--- config.mk ---
export PLATFORM = ihp-sg13g2
export DESIGN_NAME = fifo_tx_ser_flat
export DESIGN_NICKNAME = d
export VERILOG_FILES = /design/src/rtl/fifo_tx_ser_if.sv /design/src/rtl/fifo_tx_ser.sv /design/src/flat_wrapper.sv
export SDC_FILE = /design/constraint.sdc
export NUM_CORES = 1
export LEC_CHECK = 0
export BUFFER_PORTS_ARGS = -buffer_cell sg13g2_buf_2
export CORE_ASPECT_RATIO = 0.6
export CORE_MARGIN = 20
export CORE_UTILIZATION = 40
export DETAILED_ROUTE_END_ITERATION = 6
export HOLD_SLACK_MARGIN = 0.06
export PLACE_DENSITY_LB_ADDON = 0.2
export SLEW_MARGIN = 20
export SYNTH_ARGS = -nofsm -noshare
export SYNTH_HDL_FRONTEND = slang
export SYNTH_SLANG_ARGS = --single-unit
--- constraint.sdc ---
create_clock -name clk -period 2.55 [get_ports clk]
set_clock_uncertainty 0.05 [all_clocks]
set_input_delay 0.6375 -clock clk [delete_from_list [all_inputs] [get_ports clk]]
set_output_delay 0.6375 -clock clk [all_outputs]
set_load 0.05 [all_outputs]
--- src/rtl/fifo_tx_ser_if.sv ---
// APB slave bundle for the TX FIFO serializer.
// Carries psel/penable/pwrite/paddr/pwdata in, prdata/pready/pslverr out.
interface fifo_tx_ser_if #(
  parameter int WIDTH = 8
) ();
  logic             psel;
  logic             penable;
  logic             pwrite;
  logic [3:0]       paddr;
  logic [WIDTH-1:0] pwdata;
  logic [15:0]      prdata;
  logic             pready;
  logic             pslverr;

  modport master (
    output psel, penable, pwrite,
    output paddr, pwdata,
    input  prdata, pready, pslverr
  );

  modport slave (
    input  psel, penable, pwrite,
    input  paddr, pwdata,
    output prdata, pready, pslverr
  );
endinterface

--- src/rtl/fifo_tx_ser.sv ---
// APB-fed TX FIFO with gapless bit serializer.
// Ports: clk, reset, apb (slave), tx_en, data_out, bit_clk, word_done, not_empty, almost_full.
module fifo_tx_ser #(
  parameter int WIDTH     = 8,
  parameter int DEPTH     = 64,
  parameter int CLK_DIV   = 25,
  parameter int MSB_FIRST = 0,
  parameter int AF_LEVEL  = DEPTH - 4
) (
  input  logic          clk,
  input  logic          reset,
  fifo_tx_ser_if.slave  apb,
  input  logic          tx_en,
  output logic          data_out,
  output logic          bit_clk,
  output logic          word_done,
  output logic          not_empty,
  output logic          almost_full
);

  localparam int PTR_W = $clog2(DEPTH);
  localparam int DIV_W = $clog2(CLK_DIV);
  localparam int BIT_W = (WIDTH > 1) ? $clog2(WIDTH) : 1;
  localparam int DL    = CLK_DIV - 1;
  localparam int DH    = CLK_DIV / 2;
  localparam int BL    = WIDTH - 1;

  localparam logic [DIV_W-1:0] DIV_LAST = DL[DIV_W-1:0];
  localparam logic [DIV_W-1:0] DIV_HALF = DH[DIV_W-1:0];
  localparam logic [BIT_W-1:0] BIT_LAST = BL[BIT_W-1:0];
  localparam logic [PTR_W:0]   AF_L     = AF_LEVEL[PTR_W:0];

  typedef enum logic {
    S_IDLE,
    S_SHIFT
  } state_t;

  state_t state_q, state_d;

  logic [WIDTH-1:0] mem [DEPTH];
  logic [WIDTH-1:0] sh_q;
  logic [PTR_W:0]   wr_ptr, rd_ptr, level;
  logic [DIV_W-1:0] div_q;
  logic [BIT_W-1:0] bit_q, sel;
  logic [1:0]       ctrl_bits;

  logic empty, full, busy;
  logic access, data_wr, stat_rd, ctrl_wr;
  logic push, pop, flush, clr;
  logic last_tick, udr_set;
  logic wd_q, ovf_q, udr_q;

  assign level = wr_ptr - rd_ptr;
  assign empty = (wr_ptr == rd_ptr);
  assign full  = (wr_ptr[PTR_W-1:0] == rd_ptr[PTR_W-1:0]) &&
                 (wr_ptr[PTR_W] != rd_ptr[PTR_W]);

  assign access  = apb.psel & apb.penable;
  assign data_wr = access & apb.pwrite & (apb.paddr == 4'h0);
  assign stat_rd = access & ~apb.pwrite & (apb.paddr == 4'h4);
  assign ctrl_wr = access & apb.pwrite & (apb.paddr == 4'h8);

  assign ctrl_bits = 2'(apb.pwdata);
  assign flush     = ctrl_wr & ctrl_bits[0];
  assign clr       = ctrl_wr & ctrl_bits[1];

  // full is taken from the current pointers, so a same-cycle pop
  // never makes room for a write.
  assign push = data_wr & ~full;

  assign busy = (state_q == S_SHIFT);

  assign apb.pready  = 1'b1;
  assign apb.pslverr = data_wr & full;
  assign apb.prdata  = stat_rd ?
    {8'(level), 2'b00, busy, udr_q, ovf_q, almost_full, full, empty} :
    16'h0000;

  assign last_tick = busy && (div_q == DIV_LAST) && (bit_q == BIT_LAST);

  always_ff @(posedge clk or posedge reset) begin
    if (reset) begin
      state_q <= S_IDLE;
    end else begin
      state_q <= state_d;
    end
  end

  always_comb begin
    state_d = state_q;
    pop     = 1'b0;
    udr_set = 1'b0;
    if (flush) begin
      state_d = S_IDLE;
    end else begin
      unique case (state_q)
        S_IDLE: begin
          if (tx_en && !empty) begin
            pop     = 1'b1;
            state_d = S_SHIFT;
          end
        end
        S_SHIFT: begin
          if (last_tick) begin
            if (tx_en && !empty) begin
              pop = 1'b1;
            end else begin
              state_d = S_IDLE;
              udr_set = tx_en;
            end
          end
        end
        default: state_d = S_IDLE;
      endcase
    end
  end

  always_ff @(posedge clk or posedge reset) begin
    if (reset) begin
      wr_ptr <= '0;
      rd_ptr <= '0;
    end else begin
      if (push) begin
        wr_ptr <= wr_ptr + 1'b1;
      end
      if (flush) begin
        rd_ptr <= wr_ptr;
      end else if (pop) begin
        rd_ptr <= rd_ptr + 1'b1;
      end
    end
  end

  always_ff @(posedge clk) begin
    if (push) begin
      mem[wr_ptr[PTR_W-1:0]] <= apb.pwdata;
    end
  end

  always_ff @(posedge clk or posedge reset) begin
    if (reset) begin
      sh_q  <= '0;
      div_q <= '0;
      bit_q <= '0;
      wd_q  <= 1'b0;
    end else begin
      wd_q <= last_tick & ~flush;
      if (flush) begin
        div_q <= '0;
        bit_q <= '0;
      end else if (pop) begin
        sh_q  <= mem[rd_ptr[PTR_W-1:0]];
        div_q <= '0;
        bit_q <= '0;
      end else if (busy) begin
        if (div_q == DIV_LAST) begin
          div_q <= '0;
          bit_q <= (bit_q == BIT_LAST) ? '0 : bit_q + 1'b1;
        end else begin
          div_q <= div_q + 1'b1;
        end
      end
    end
  end

  always_ff @(posedge clk or posedge reset) begin
    if (reset) begin
      ovf_q <= 1'b0;
      udr_q <= 1'b0;
    end else begin
      if (clr) begin
        ovf_q <= 1'b0;
      end else if (data_wr & full) begin
        ovf_q <= 1'b1;
      end
      if (clr) begin
        udr_q <= 1'b0;
      end else if (udr_set) begin
        udr_q <= 1'b1;
      end
    end
  end

  assign sel = (MSB_FIRST != 0) ? (BIT_LAST - bit_q) : bit_q;

  assign data_out    = busy & sh_q[sel];
  assign bit_clk     = busy && (div_q >= DIV_HALF);
  assign word_done   = wd_q;
  assign not_empty   = ~empty;
  assign almost_full = (level >= AF_L);

endmodule

--- src/flat_wrapper.sv ---
// flat-port wrapper written by rule: the top's interface ports become plain ports
module fifo_tx_ser_flat 
#(
  parameter int WIDTH     = 8,
  parameter int DEPTH     = 64,
  parameter int CLK_DIV   = 25,
  parameter int MSB_FIRST = 0,
  parameter int AF_LEVEL  = DEPTH - 4
)
  (clk, reset, tx_en, data_out, bit_clk, word_done, not_empty, almost_full, apb_psel, apb_penable, apb_pwrite, apb_paddr, apb_pwdata, apb_prdata, apb_pready, apb_pslverr);
  fifo_tx_ser_if #(.WIDTH(WIDTH)) apb_i ();
  input  logic clk;
  input  logic reset;
  input  logic tx_en;
  output logic data_out;
  output logic bit_clk;
  output logic word_done;
  output logic not_empty;
  output logic almost_full;
  input wire logic [$bits(apb_i.psel)-1:0] apb_psel;
  input wire logic [$bits(apb_i.penable)-1:0] apb_penable;
  input wire logic [$bits(apb_i.pwrite)-1:0] apb_pwrite;
  input wire logic [$bits(apb_i.paddr)-1:0] apb_paddr;
  input wire logic [$bits(apb_i.pwdata)-1:0] apb_pwdata;
  output wire logic [$bits(apb_i.prdata)-1:0] apb_prdata;
  output wire logic [$bits(apb_i.pready)-1:0] apb_pready;
  output wire logic [$bits(apb_i.pslverr)-1:0] apb_pslverr;
  assign apb_i.psel = apb_psel;
  assign apb_i.penable = apb_penable;
  assign apb_i.pwrite = apb_pwrite;
  assign apb_i.paddr = apb_paddr;
  assign apb_i.pwdata = apb_pwdata;
  assign apb_prdata = apb_i.prdata;
  assign apb_pready = apb_i.pready;
  assign apb_pslverr = apb_i.pslverr;
  fifo_tx_ser #(.WIDTH(WIDTH), .DEPTH(DEPTH), .CLK_DIV(CLK_DIV), .MSB_FIRST(MSB_FIRST), .AF_LEVEL(AF_LEVEL)) u_core (.clk(clk), .reset(reset), .apb(apb_i), .tx_en(tx_en), .data_out(data_out), .bit_clk(bit_clk), .word_done(word_done), .not_empty(not_empty), .almost_full(almost_full));
endmodule
Yosys cells after proc, flatten, opt, wreduce, memory -nomap -nowiden. Memories as Yosys holds them, arrays and structs flattened. A register that Yosys moved wholly into a read port is not among the register bits. Index checks and enable logic that the tools add are counted.

Add/sub/neg operators: 5. $lt $le $gt $ge: 3. Equality and inequality tests: 7. Multiplexer cells: 31. Bitwise operators: 17. Reduce and logical (&&, ||, !) cells: 14.

Operator list (number): $mux 5 (4); $mux 1 (16); $mux 15 (1); $mux 3 (5); $add 7x1->7 const B (2); $mux 7 (2); $and 1x1->1 (12); $eq 7x7->1 (1); $ge 7x6->1 const B (1); $sub 7x7->7 (1); $eq 6x6->1 (1); $reduce_bool 2->1 (3); $reduce_bool 3->1 (2); $add 5x1->5 const B (1); $eq 5x5->1 const B (1); $ge 5x4->1 const B (1); $logic_and 1x1->1 (5); $not 1->1 (5); $eq 4x3->1 const B (1); $eq 4x4->1 const B (1); $logic_not 4->1 (1); $lt 3x4->1 const B (1); $pmux 1 s2 (2); $reduce_and 2->1 (2); other kinds (5) (5).

Flip-flop bits (word level): 26. RAM bits: 512. Logic and storage cells: 86. Memories: 1.

Memories: u_core.mem (words 64, width 8, rd ports 1, clocked after memory_dff 1, wr ports 1, RTL line fifo_tx_ser.sv:40) `logic [WIDTH-1:0] mem [DEPTH];`.

Longest topological paths before layout. Gate-level depths: netlist (run 1).

Word-level depth: 9. Depth in mapped cells: 12. Mapped depth without buffers: 7.

Worst setup path after synthesis (run 1). Ideal clock, no wire load.

Path kind: register -> output. Start: register u_core.rd_ptr[0]. End: output port almost_full. Arrival: 1.468 ns. Required time: 1.862 ns. Setup slack: 0.395 ns. Cell stages (with the launch flop): 10. Cell sequence: dfrbpq_1 buf_2 nor2b_1 a21oi_1 mux2_1 a22oi_1 buf_1 a22oi_1 nand3_1 a21oi_1.

Longest elaborated chain between the ends: 2.

RTL lines: start: declaration (RTL line fifo_tx_ser.sv:42) `logic [PTR_W:0] wr_ptr, rd_ptr, level;`; start signal: assignment (RTL line fifo_tx_ser.sv:127) `rd_ptr <= wr_ptr;`; start signal: assignment (RTL line fifo_tx_ser.sv:129) `rd_ptr <= rd_ptr + 1'b1;`; $sub 7x7->7 (RTL line fifo_tx_ser.sv:53) `assign level = wr_ptr - rd_ptr;`; $ge 7x6->1 (RTL line fifo_tx_ser.sv:190) `assign almost_full = (level >= AF_L);`; end: declaration (RTL line flat_wrapper.sv:19) `output logic almost_full;`.

Every way passes these cells.

Worst setup path after layout (run 1).
Start: register u_core.rd_ptr[1]. End: output port apb_prdata[2].

Longest elaborated chain between the ends: 3.

RTL lines: $sub 7x7->7 (RTL line fifo_tx_ser.sv:53); $ge 7x6->1 (RTL line fifo_tx_ser.sv:190); $mux 15 (RTL line fifo_tx_ser.sv:75) `assign apb.prdata = stat_rd ?`; end: declaration (RTL line flat_wrapper.sv:25) `output wire logic [$bits(apb_i.prdata)-1:0] apb_prdata;`.

Every way passes these cells.

==> results of run 1 <==
[what timing repair did]
action,CTS,global route
pin swaps,3,9
resized for setup,7,15
setup buffers,3,7
endpoints found under the setup margin,3,6
[path summary, 6_finish.rpt]
kind / to / start / cells past startpoint / slack [ns]
min in group asynchronous: u_core.bit_q[0] / reset / 2 / 0.66
max reg2reg: u_core.sh_q[6] / u_core.rd_ptr[0] / 11 / 0.29
max in group asynchronous: u_core.wr_ptr[4] / reset / 4 / 1.29
max: apb_prdata[2] / u_core.rd_ptr[1] / 8 / 0.16
min reg2reg: u_core.wr_ptr[6] / u_core.wr_ptr[6] / 1 / 0.25
min: u_core.wr_ptr[6] / u_core.wr_ptr[6] / 1 / 0.25
[per-stage QoR]
stage               TNS (ns)  hold WS [ns]  worst slack [ns]  instances  util [%]
floorplan                  0         0.226             0.395       2374         -
global placement           0         0.237            0.0893       2471      44.0
finish                     0         0.252             0.157       2579      47.9
global route         -0.0223         0.270           -0.0223       2579      47.9
detailed placement         0         0.246            0.0890       2471      44.0
CTS                        0         0.253           0.00127       2572      47.8
[power groups by stage]
stage / logic, mW / registers, mW / clock network (mW)
after floorplan: 2.53 / 11.9 / 0
after global placement: 3.09 / 12.0 / 0
after detailed placement: 3.10 / 12.0 / 0
after CTS: 3.13 / 11.9 / 8.36
after global routing: 3.33 / 11.9 / 8.69
final: 3.15 / 11.9 / 8.33
[state kept, by name (all words and copies together), names as in the netlist]
name,count
u_core.bit_q,3
u_core.sh_q,8
u_core.wr_ptr,7
u_core.rd_ptr,7
u_core.word_done,1
u_core.mem,512
u_core.udr_q,1
u_core.div_q,5
u_core.ovf_q,1
u_core.busy,1
[placed cells by master (no fill, tap or decap), types with 3 or more instances in the layout]
cell,count
and3_1,5
xnor2_1,16
nand2_2,3
dfrbpq_2,4
o21ai_1,37
xor2_1,17
buf_16,98
nand4_1,10
mux4_1,140
nor4_1,6
nand2b_1,16
inv_1,16
nand2_1,69
nor3_1,11
tiehi,513
nand3_1,25
and2_1,13
nand3b_1,4
a21oi_1,26
nor2_2,7
mux2_1,548
dfrbpq_1,542
buf_1,204
nor2_1,65
nor2b_1,28
a22oi_1,12
tielo,3
buf_4,10
buf_8,3
buf_2,110
a221oi_1,7
[worst reg2reg max path: stages, from the launching register on]
cell,delay [ns]
dfrbpq_1,0.18
buf_2,0.15
buf_2,0.19
buf_2,0.22
buf_1,0.31
mux4_1,0.23
mux2_1,0.19
nand2_1,0.06
o21ai_1,0.10
a221oi_1,0.18
a21oi_1,0.14
mux2_1,0.14
[layer usage]
| metal | global-route usage [%] | wire, um | vias up |
|---|---|---|---|
| Metal5 | 0 | 0 | - |
| Metal4 | 0.0196 | 984 | 0 |
| Metal3 | 17.6 | 55700 | 154 |
| Metal2 | 16.3 | 42600 | 7449 |
| Metal1 | - | - | 8170 |
[final cells by class]
type / instances / share of cell area (%)
Sequential cell: 546 / 47.2
Clock buffer: 98 / 7.84
Inverter: 16 / 0.154
Multi-Input combinational cell: 1076 / 33.4
Tie cell: 516 / 6.61
Timing Repair Buffer: 327 / 4.75
[cell families after synthesis]
logic type | after synthesis
flops | 546
xor+xnor | 33
mux | 688
other cells | 2
simple gates | 270
buf+inv | 236
compound gates | 85
==> results.cfg, run 1 <==
[drt]
drt-total-wl_um = 99300
drtIter0Drc = 633
dr.pass1.iters = 5
drc = 0
via_per_inst = 6.12
wl_per_cell_um = 38.5
ant_nets = 0
num_vias = 15800

[placed_design]
dp_hpwl_um = 74500
gp_congestion = 0.468
port_buffers = 36
placed_area_sq_mm = 0.0521

[timing]
rsz0062_at_grt = yes
finalCritPeriodShare_pct = 93.8
tightest_slew_ns = 0.512
maxSlewViolCount = 0
hold_viol_final = 0
slew_headroom_pct = 79.6
fmax_ghz = 0.418
drv_fanout = 1
period_needed_ns = 2.39
setup_viol_count_final = 0

[final_layout]
drive_above_1_share_pct = 9.42
finalNetCount = 2587
final_area_sq_mm = 0.0567
regArea_sq_mm = 0.0268
syn_to_final_growth_pct = 17.8
antenna_cells = 0
fillers = 6369
multi_input_area_sq_mm = 0.0189

[cts]
cts_root_buffer = buf_16
htree_num_levels = 4
cts_buffer_depth = 3
cts_buffers = 86
cts.sinks = 546
clk_pin_slew_ns = 0.02
cts_tree = done
clk_latency_ns = 0.33
hold_buffers = 0

[synthesis]
synth_mux_area_share_pct = 31.8
yosys.area_share.simple_pct = 4.81
synth_commonest_cells = mux2_1, dfrbpq_1, mux4_1, buf_1, nand2_1
synth_top_area_share_pct = 55.6
synth.yosys.seq_area_share_pct = 55.6
syn_inst = 1860
ys.flop_type = dfrbpq_1
synth_area_sq_mm = 0.0481
synth_xor_area_share_pct = 0.996
yosysWarnings = 1
synth.most_common_cell = mux2_1
synth_comb_area_leader = multiplexers
synth_seq_cells = 546
synth_cell_types = 34
synth_area_leader_cell = dfrbpq_1
syn_area_per_cell_sq_um = 25.9
synthTopCellsByArea = dfrbpq_1, mux2_1, mux4_1
synth_compound_area_share_pct = 1.73

[power_and_ir_drop]
power_frac_comb_pct = 13.5
switching_share_pct = 18.1
switchingPower_mw = 4.23
intPower_mw = 19.1
power.leakage_nw = 4240
pwr-share-clk_pct = 35.6
ir_drop_mv = 5.17
power_density_mw_per_mm2 = 413
total_power_mw = 23.4
seq_power_share_pct = 50.9

[setup_path]
cp_cell_sequence = nand2b_2 -> a21oi_2 -> mux2_1 -> a22oi_1 -> nand4_1 -> nand4_1 -> nand2_2 -> buf_4
cp_max_fo = 5
cp_data_arrival_time_ns = 1.71
critPathSlowestCell = nand4_1
critPathTopFamily = simple AND/OR/NAND/NOR gates
crit_type = register to output pin
crit_buf_inv = 1
endpoint_kind = output pin
cpMostUsedCell = nand4_1
cp.required_ns = 1.86
startpoint_type = register
max_stage_delay_ns = 0.22

[floorplan]
die_x_um = 488
core_sq_mm = 0.118
io_pins = 41
chipHeight_um = 309
design.die.area_sq_mm = 0.150
nWellTaps = 0
initial_utilization_pct = 40.6
rows = 70

[grt]
track_usage_pct = 8.53
antenna_found_initial = 0
gr-total-overflow = 0
grt_max_degree = 17
first_global_vias = 17700
grt_pass1_wl_um = 144000

[outcome]
violations = max-fanout violations
run_status = complete, but fails checks

[min_path]
hold_path_class = register to register

[flow_run]
cap_violations = 0
Power figures use the tool's default switching activity.
==> run 2, diff against run 1 <==
- clock period: 2.55 -> 3 ns (I/O delays scaled with it)
==> run 2 against run 1 <==
- the run still ends with max-fanout violations unresolved
- setup slack better by 0.071 ns
- hold slack improved by 0.0030 ns
- largest power group unchanged
- non-clock buffer count is 34 lower
- clock power is 15% lower
- die area unchanged
- sequential power fell by 15%
- power fell by 15%
- wire length shrank 1.6%
- combinational power decreased by 17%
==> results.cfg, run 2 (synthesized netlist as in run 1, its figures left out) <==
[setup_path]
max_stage_delay_ns = 0.25
endpoint_kind = output pin
path_depth = 9
crit_buf_inv = 2
critPathSlowestCell = dfrbpq_1
crit_type = register to output pin
ff2ff_path_depth = 11
cp_cell_sequence = buf_2 -> nor2_1 -> and2_1 -> mux2_1 -> a22oi_1 -> a22oi_1 -> nand3_1 -> a21oi_1 -> buf_2
critPathTopFamily = compound AO/OA/AOI/OAI gates
cp.required_ns = 2.20
cp_data_arrival_time_ns = 1.97
cp_max_fo = 7
startpoint_type = register

[grt]
antenna_found_initial = 0
grt_pass1_wl_um = 142000
grt_max_degree = 17
track_usage_pct = 8.40
gr-total-overflow = 0
first_global_vias = 17400

[cts]
cts_tree = done
cts_buffers = 86
cts.sinks = 546
cts_root_buffer = buf_16
post_cts.repair.setup_buffers = 0
clk_latency_ns = 0.33
clk_pin_slew_ns = 0.03
htree_num_levels = 4
cts_buffer_depth = 3

[floorplan]
die_x_um = 488
initial_utilization_pct = 40.6
io_pins = 41
chipHeight_um = 309
design.die.area_sq_mm = 0.150
nWellTaps = 0
rows = 70
core_sq_mm = 0.118

[drt]
via_per_inst = 6.08
ant_nets = 0
drt-total-wl_um = 97700
num_vias = 15500
wl_per_cell_um = 38.4
drc = 0
drtIter0Drc = 490
dr.pass1.iters = 5

[timing]
period_needed_ns = 2.77
drv_fanout = 1
maxSlewViolCount = 0
fmax_ghz = 0.361
tns_ns = 0
tightest_slew_ns = 0.535
hold_viol_final = 0
setup_viol_count_final = 0
slew_headroom_pct = 78.7
setup_slack_ns = 0.229
rsz0062_at_grt = no
finalCritPeriodShare_pct = 92.4

[final_layout]
layout_common_cells = mux2_1, dfrbpq_1, tiehi
largest_reg_flops = 512
regArea_sq_mm = 0.0267
antenna_cells = 0
fillers = 6388
syn_to_final_growth_pct = 17.0
drive_above_1_share_pct = 7.78
finalNetCount = 2553
layoutNonFillerInstCount = 2545
final_common_cell = mux2_1
multi_input_area_sq_mm = 0.0189
fin_util_pct = 47.5

[placed_design]
gp_congestion = 0.465
dp_hpwl_um = 73100
dp_slack_ns = 0.259
port_buffers = 36
dp.cells = 2447

[power_and_ir_drop]
total_power_mw = 19.8
ir_drop_mv = 4.85
power.leakage_nw = 4260
power_density_mw_per_mm2 = 352

[min_path]
whs_path_depth = 1
hold_path_class = register to register

[outcome]
run_status = complete, but fails checks
violations = max-fanout violations

[flow_run]
cap_violations = 0
## run 2: cell count changes in the layout (fill, tap and decap cells not counted), sizes merged
cell	before	now
buf	425	391
## run 2: cell type report
class,count,area share [%]
inverters,16,0.155
flip-flops and latches,546,47.6
repair buffers,293,4.08
clock buffers,98,7.90
multi-input cells,1076,33.6
tie cells,516,6.66
## run 2: final timing paths
| kind | from | endpoint | slack, ns |
|---|---|---|---|
| max | u_core.rd_ptr[2] | almost_full | 0.23 |
| min | u_core.wr_ptr[6] | u_core.wr_ptr[6] | 0.26 |
| max reg2reg | u_core.rd_ptr[2] | u_core.sh_q[0] | 0.54 |
| min reg2reg | u_core.wr_ptr[6] | u_core.wr_ptr[6] | 0.26 |
| max in group asynchronous | reset | u_core.sh_q[4] | 1.63 |
| min in group asynchronous | reset | u_core.word_done | 0.68 |
## run 2: what timing repair did
item,CTS,global route
setup endpoints to repair,3,1
gates resized for setup,3,3
hold buffers,0,0
pin swaps,0,1
## run 2: metrics by stage
stage / instance area [sq um] / hold slack (ns)
global placement: 51800 / 0.241
finish: 56200 / 0.255
floorplan: 51800 / 0.226
detailed placement: 51800 / 0.250
global route: 56200 / 0.269
CTS: 56200 / 0.256
## run 2: report_power, final
part / internal (mW) / total, mW / switching, mW
clock network: 4.74 / 7.10 / 2.35
registers: 10.0 / 10.1 / 0.109
logic: 1.46 / 2.60 / 1.13
total: 16.2 / 19.8 / 3.60
## run 2: worst register-to-register path: stages (launching register included)
cell and delay [ns]:
dfrbpq_1 0.27, buf_2 0.16, buf_2 0.20, buf_1 0.26
buf_2 0.26, mux4_1 0.29, mux2_1 0.16, mux2_1 0.13
mux2_1 0.20, nand2_1 0.14, o21ai_1 0.09, mux2_1 0.13
## run 2: metal layers
metal / GRT usage [%] / wire length (um) / share of wire, % / vias up
Metal5: 0 / 0 / 0 / -
Metal4: 0.0560 / 861 / 0.88 / 0
Metal3: 16.9 / 53600 / 55 / 144
Metal2: 16.5 / 43300 / 44 / 7234
Metal1: - / - / - / 8093
==> run 3, diff against run 2 <==
--- a/config.mk
+++ b/config.mk
@@ -7,3 +7,3 @@
 export LEC_CHECK = 0
-export BUFFER_PORTS_ARGS = -buffer_cell sg13g2_buf_2
+export BUFFER_PORTS_ARGS = -buffer_cell sg13g2_buf_1
 export CORE_ASPECT_RATIO = 0.6
==> constraint.sdc (replaced) <==
create_clock -name clk -period 3 [get_ports clk]
set_clock_uncertainty 0.05 [all_clocks]
set_input_delay 0 -clock clk [delete_from_list [all_inputs] [get_ports clk]]
set_output_delay 0 -clock clk [all_outputs]
set_load 0.05 [all_outputs]
==> run 3 against run 2 <==
- the run still ends with max-fanout violations unresolved
- combinational power hardly changed
- sequential share of layout area is 0.32 points higher
- largest power group unchanged
- register-to-register slack worse by 0.21 ns
- count of clock-buffer cells in the layout unchanged
- critical endpoint is now u_core.mem[0][3]
- highest routed layer is now Metal5
- cell area down 0.68%
- sequential cell count stayed put
- power is essentially flat
- die area unchanged
- clock power about the same
- critical path depth grew 1
==> results.cfg, run 3 (synthesized netlist as in run 1, its figures left out) <==
[timing]
maxSlewViolCount = 0
fmax_ghz = 0.367
finalCritPeriodShare_pct = 90.8
period_needed_ns = 2.72
tns_ns = 0
tightest_slew_ns = 0.665
slew_headroom_pct = 73.5
setup_slack_ns = 0.277
drv_fanout = 1
hold_viol_final = 0
rsz0062_at_grt = no
setup_viol_count_final = 0

[drt]
ant_nets = 0
wl_per_cell_um = 39.8
dr.pass1.iters = 4
drt-total-wl_um = 99500
drtIter0Drc = 581
via_per_inst = 6.24
num_vias = 15600
drc = 0

[setup_path]
ff2ff_path_depth = 8
cp-startpoint = apb_paddr[1]
cp_max_fo = 8
startpoint_type = primary input
r2r_end = u_core.mem[0][3]
crit_type = primary input to register
endpoint_kind = register
critPathCapture = u_core.mem[0][3]
r2r_slack_ns = 0.33
cp.required_ns = 3.15
cp_data_arrival_time_ns = 2.88
r2r-start = u_core.rd_ptr[0]

[final_layout]
final_common_cell = mux2_1
fillers = 6426
drive_above_1_share_pct = 4.52
fin_util_pct = 47.2
largest_reg_flops = 512
layout_common_cells = mux2_1, dfrbpq_1, tiehi
finalNetCount = 2507
syn_to_final_growth_pct = 16.2
antenna_cells = 0

[cts]
cts_buffers = 86
cts.sinks = 546
cts_tree = done
htree_num_levels = 4
clk_latency_ns = 0.34
clk_pin_slew_ns = 0.02
cts_root_buffer = buf_16
cts_buffer_depth = 3

[floorplan]
chipHeight_um = 309
design.die.area_sq_mm = 0.150
core_sq_mm = 0.118
initial_utilization_pct = 40.6
io_pins = 41
die_x_um = 488
nWellTaps = 0
rows = 70

[power_and_ir_drop]
total_power_mw = 19.8
power_density_mw_per_mm2 = 355
ir_drop_mv = 5.12
power.leakage_nw = 4270

[grt]
grt_max_degree = 17
track_usage_pct = 8.55
grt_pass1_wl_um = 144000
first_global_vias = 17600
antenna_found_initial = 0
gr-total-overflow = 0

[outcome]
violations = max-fanout violations
run_status = complete, but fails checks

[placed_design]
gp_congestion = 0.463
dp_slack_ns = 0.387
dp_hpwl_um = 73500
port_buffers = 36

[min_path]
hold_path_class = primary input to register

[flow_run]
cap_violations = 0
## run 3: cell types whose count changed in the layout (fill, tap and decap cells not counted), moves of 2 or more
cell	before	now
buf_1	209	230
nor2b_1	27	29
dlygate4sd3_1	0	13
nor2b_2	2	0
buf_2	83	3
## run 3: routing by layer
metal   track usage (%)  vias up  wire, um
Metal1                -     7994         -
Metal2             16.6     7396     43200
Metal3             17.3      189     55100
Metal4          0.00560        7      1050
Metal5           0.0314        -       123
## run 3: cell type report
class | instances | area [sq um] | area share, %
Sequential cell | 546 | 26700 | 47.9
Tie cell | 516 | 3740 | 6.70
Clock buffer | 98 | 4450 | 7.96
Multi-Input combinational cell | 1076 | 18900 | 33.8
Inverter | 16 | 87.1 | 0.156
Timing Repair Buffer | 247 | 1930 | 3.46
## run 3: through the flow
| stage | instance area [sq um] | instances | hold WS (ns) |
|---|---|---|---|
| 2_1_floorplan | 51800 | 2374 | 0.0604 |
| 3_3_place_gp | 51200 | 2388 | 0.166 |
| 3_5_place_dp | 51200 | 2388 | 0.181 |
| 4_1_cts | 55900 | 2499 | 0.0647 |
| 5_1_grt | 55900 | 2499 | 0.0868 |
| 6_report | 55900 | 2499 | 0.111 |
## run 3: what timing repair did
item / in CTS / in global routing
hold buffers: 13 / 0
setup buffers: 0 / 0
hold endpoints to repair: 42 / 0
gates resized for setup: 0 / 0
## run 3: worst min path at each step
stage | start | to | slack [ns] | cells past startpoint
global route | apb_pwdata[3] | u_core.mem[58][3] | 0.09 | 2
detailed placement | tx_en | u_core.busy | 0.18 | 3
floorplan | tx_en | u_core.busy | 0.06 | 2
CTS | apb_pwdata[3] | u_core.mem[58][3] | 0.06 | 2
finish | apb_pwdata[3] | u_core.mem[58][3] | 0.11 | 2
global placement | tx_en | u_core.busy | 0.17 | 3
## run 3: worst max-delay path: stages
cell           delay, ns
dlygate4sd3_1       0.36
buf_1               0.09
nor4_2              0.21
dlygate4sd3_1       0.45
nor2b_1             0.22
nand2_2             0.13
nor4_1              0.12
buf_1               0.38
nand2_1             0.66
mux2_1              0.25
## run 3: power by group
group,switching (mW),internal (mW),total (mW)
sequential,0.128,10.0,10.2
combinational,1.14,1.45,2.59
clock,2.34,4.74,7.08
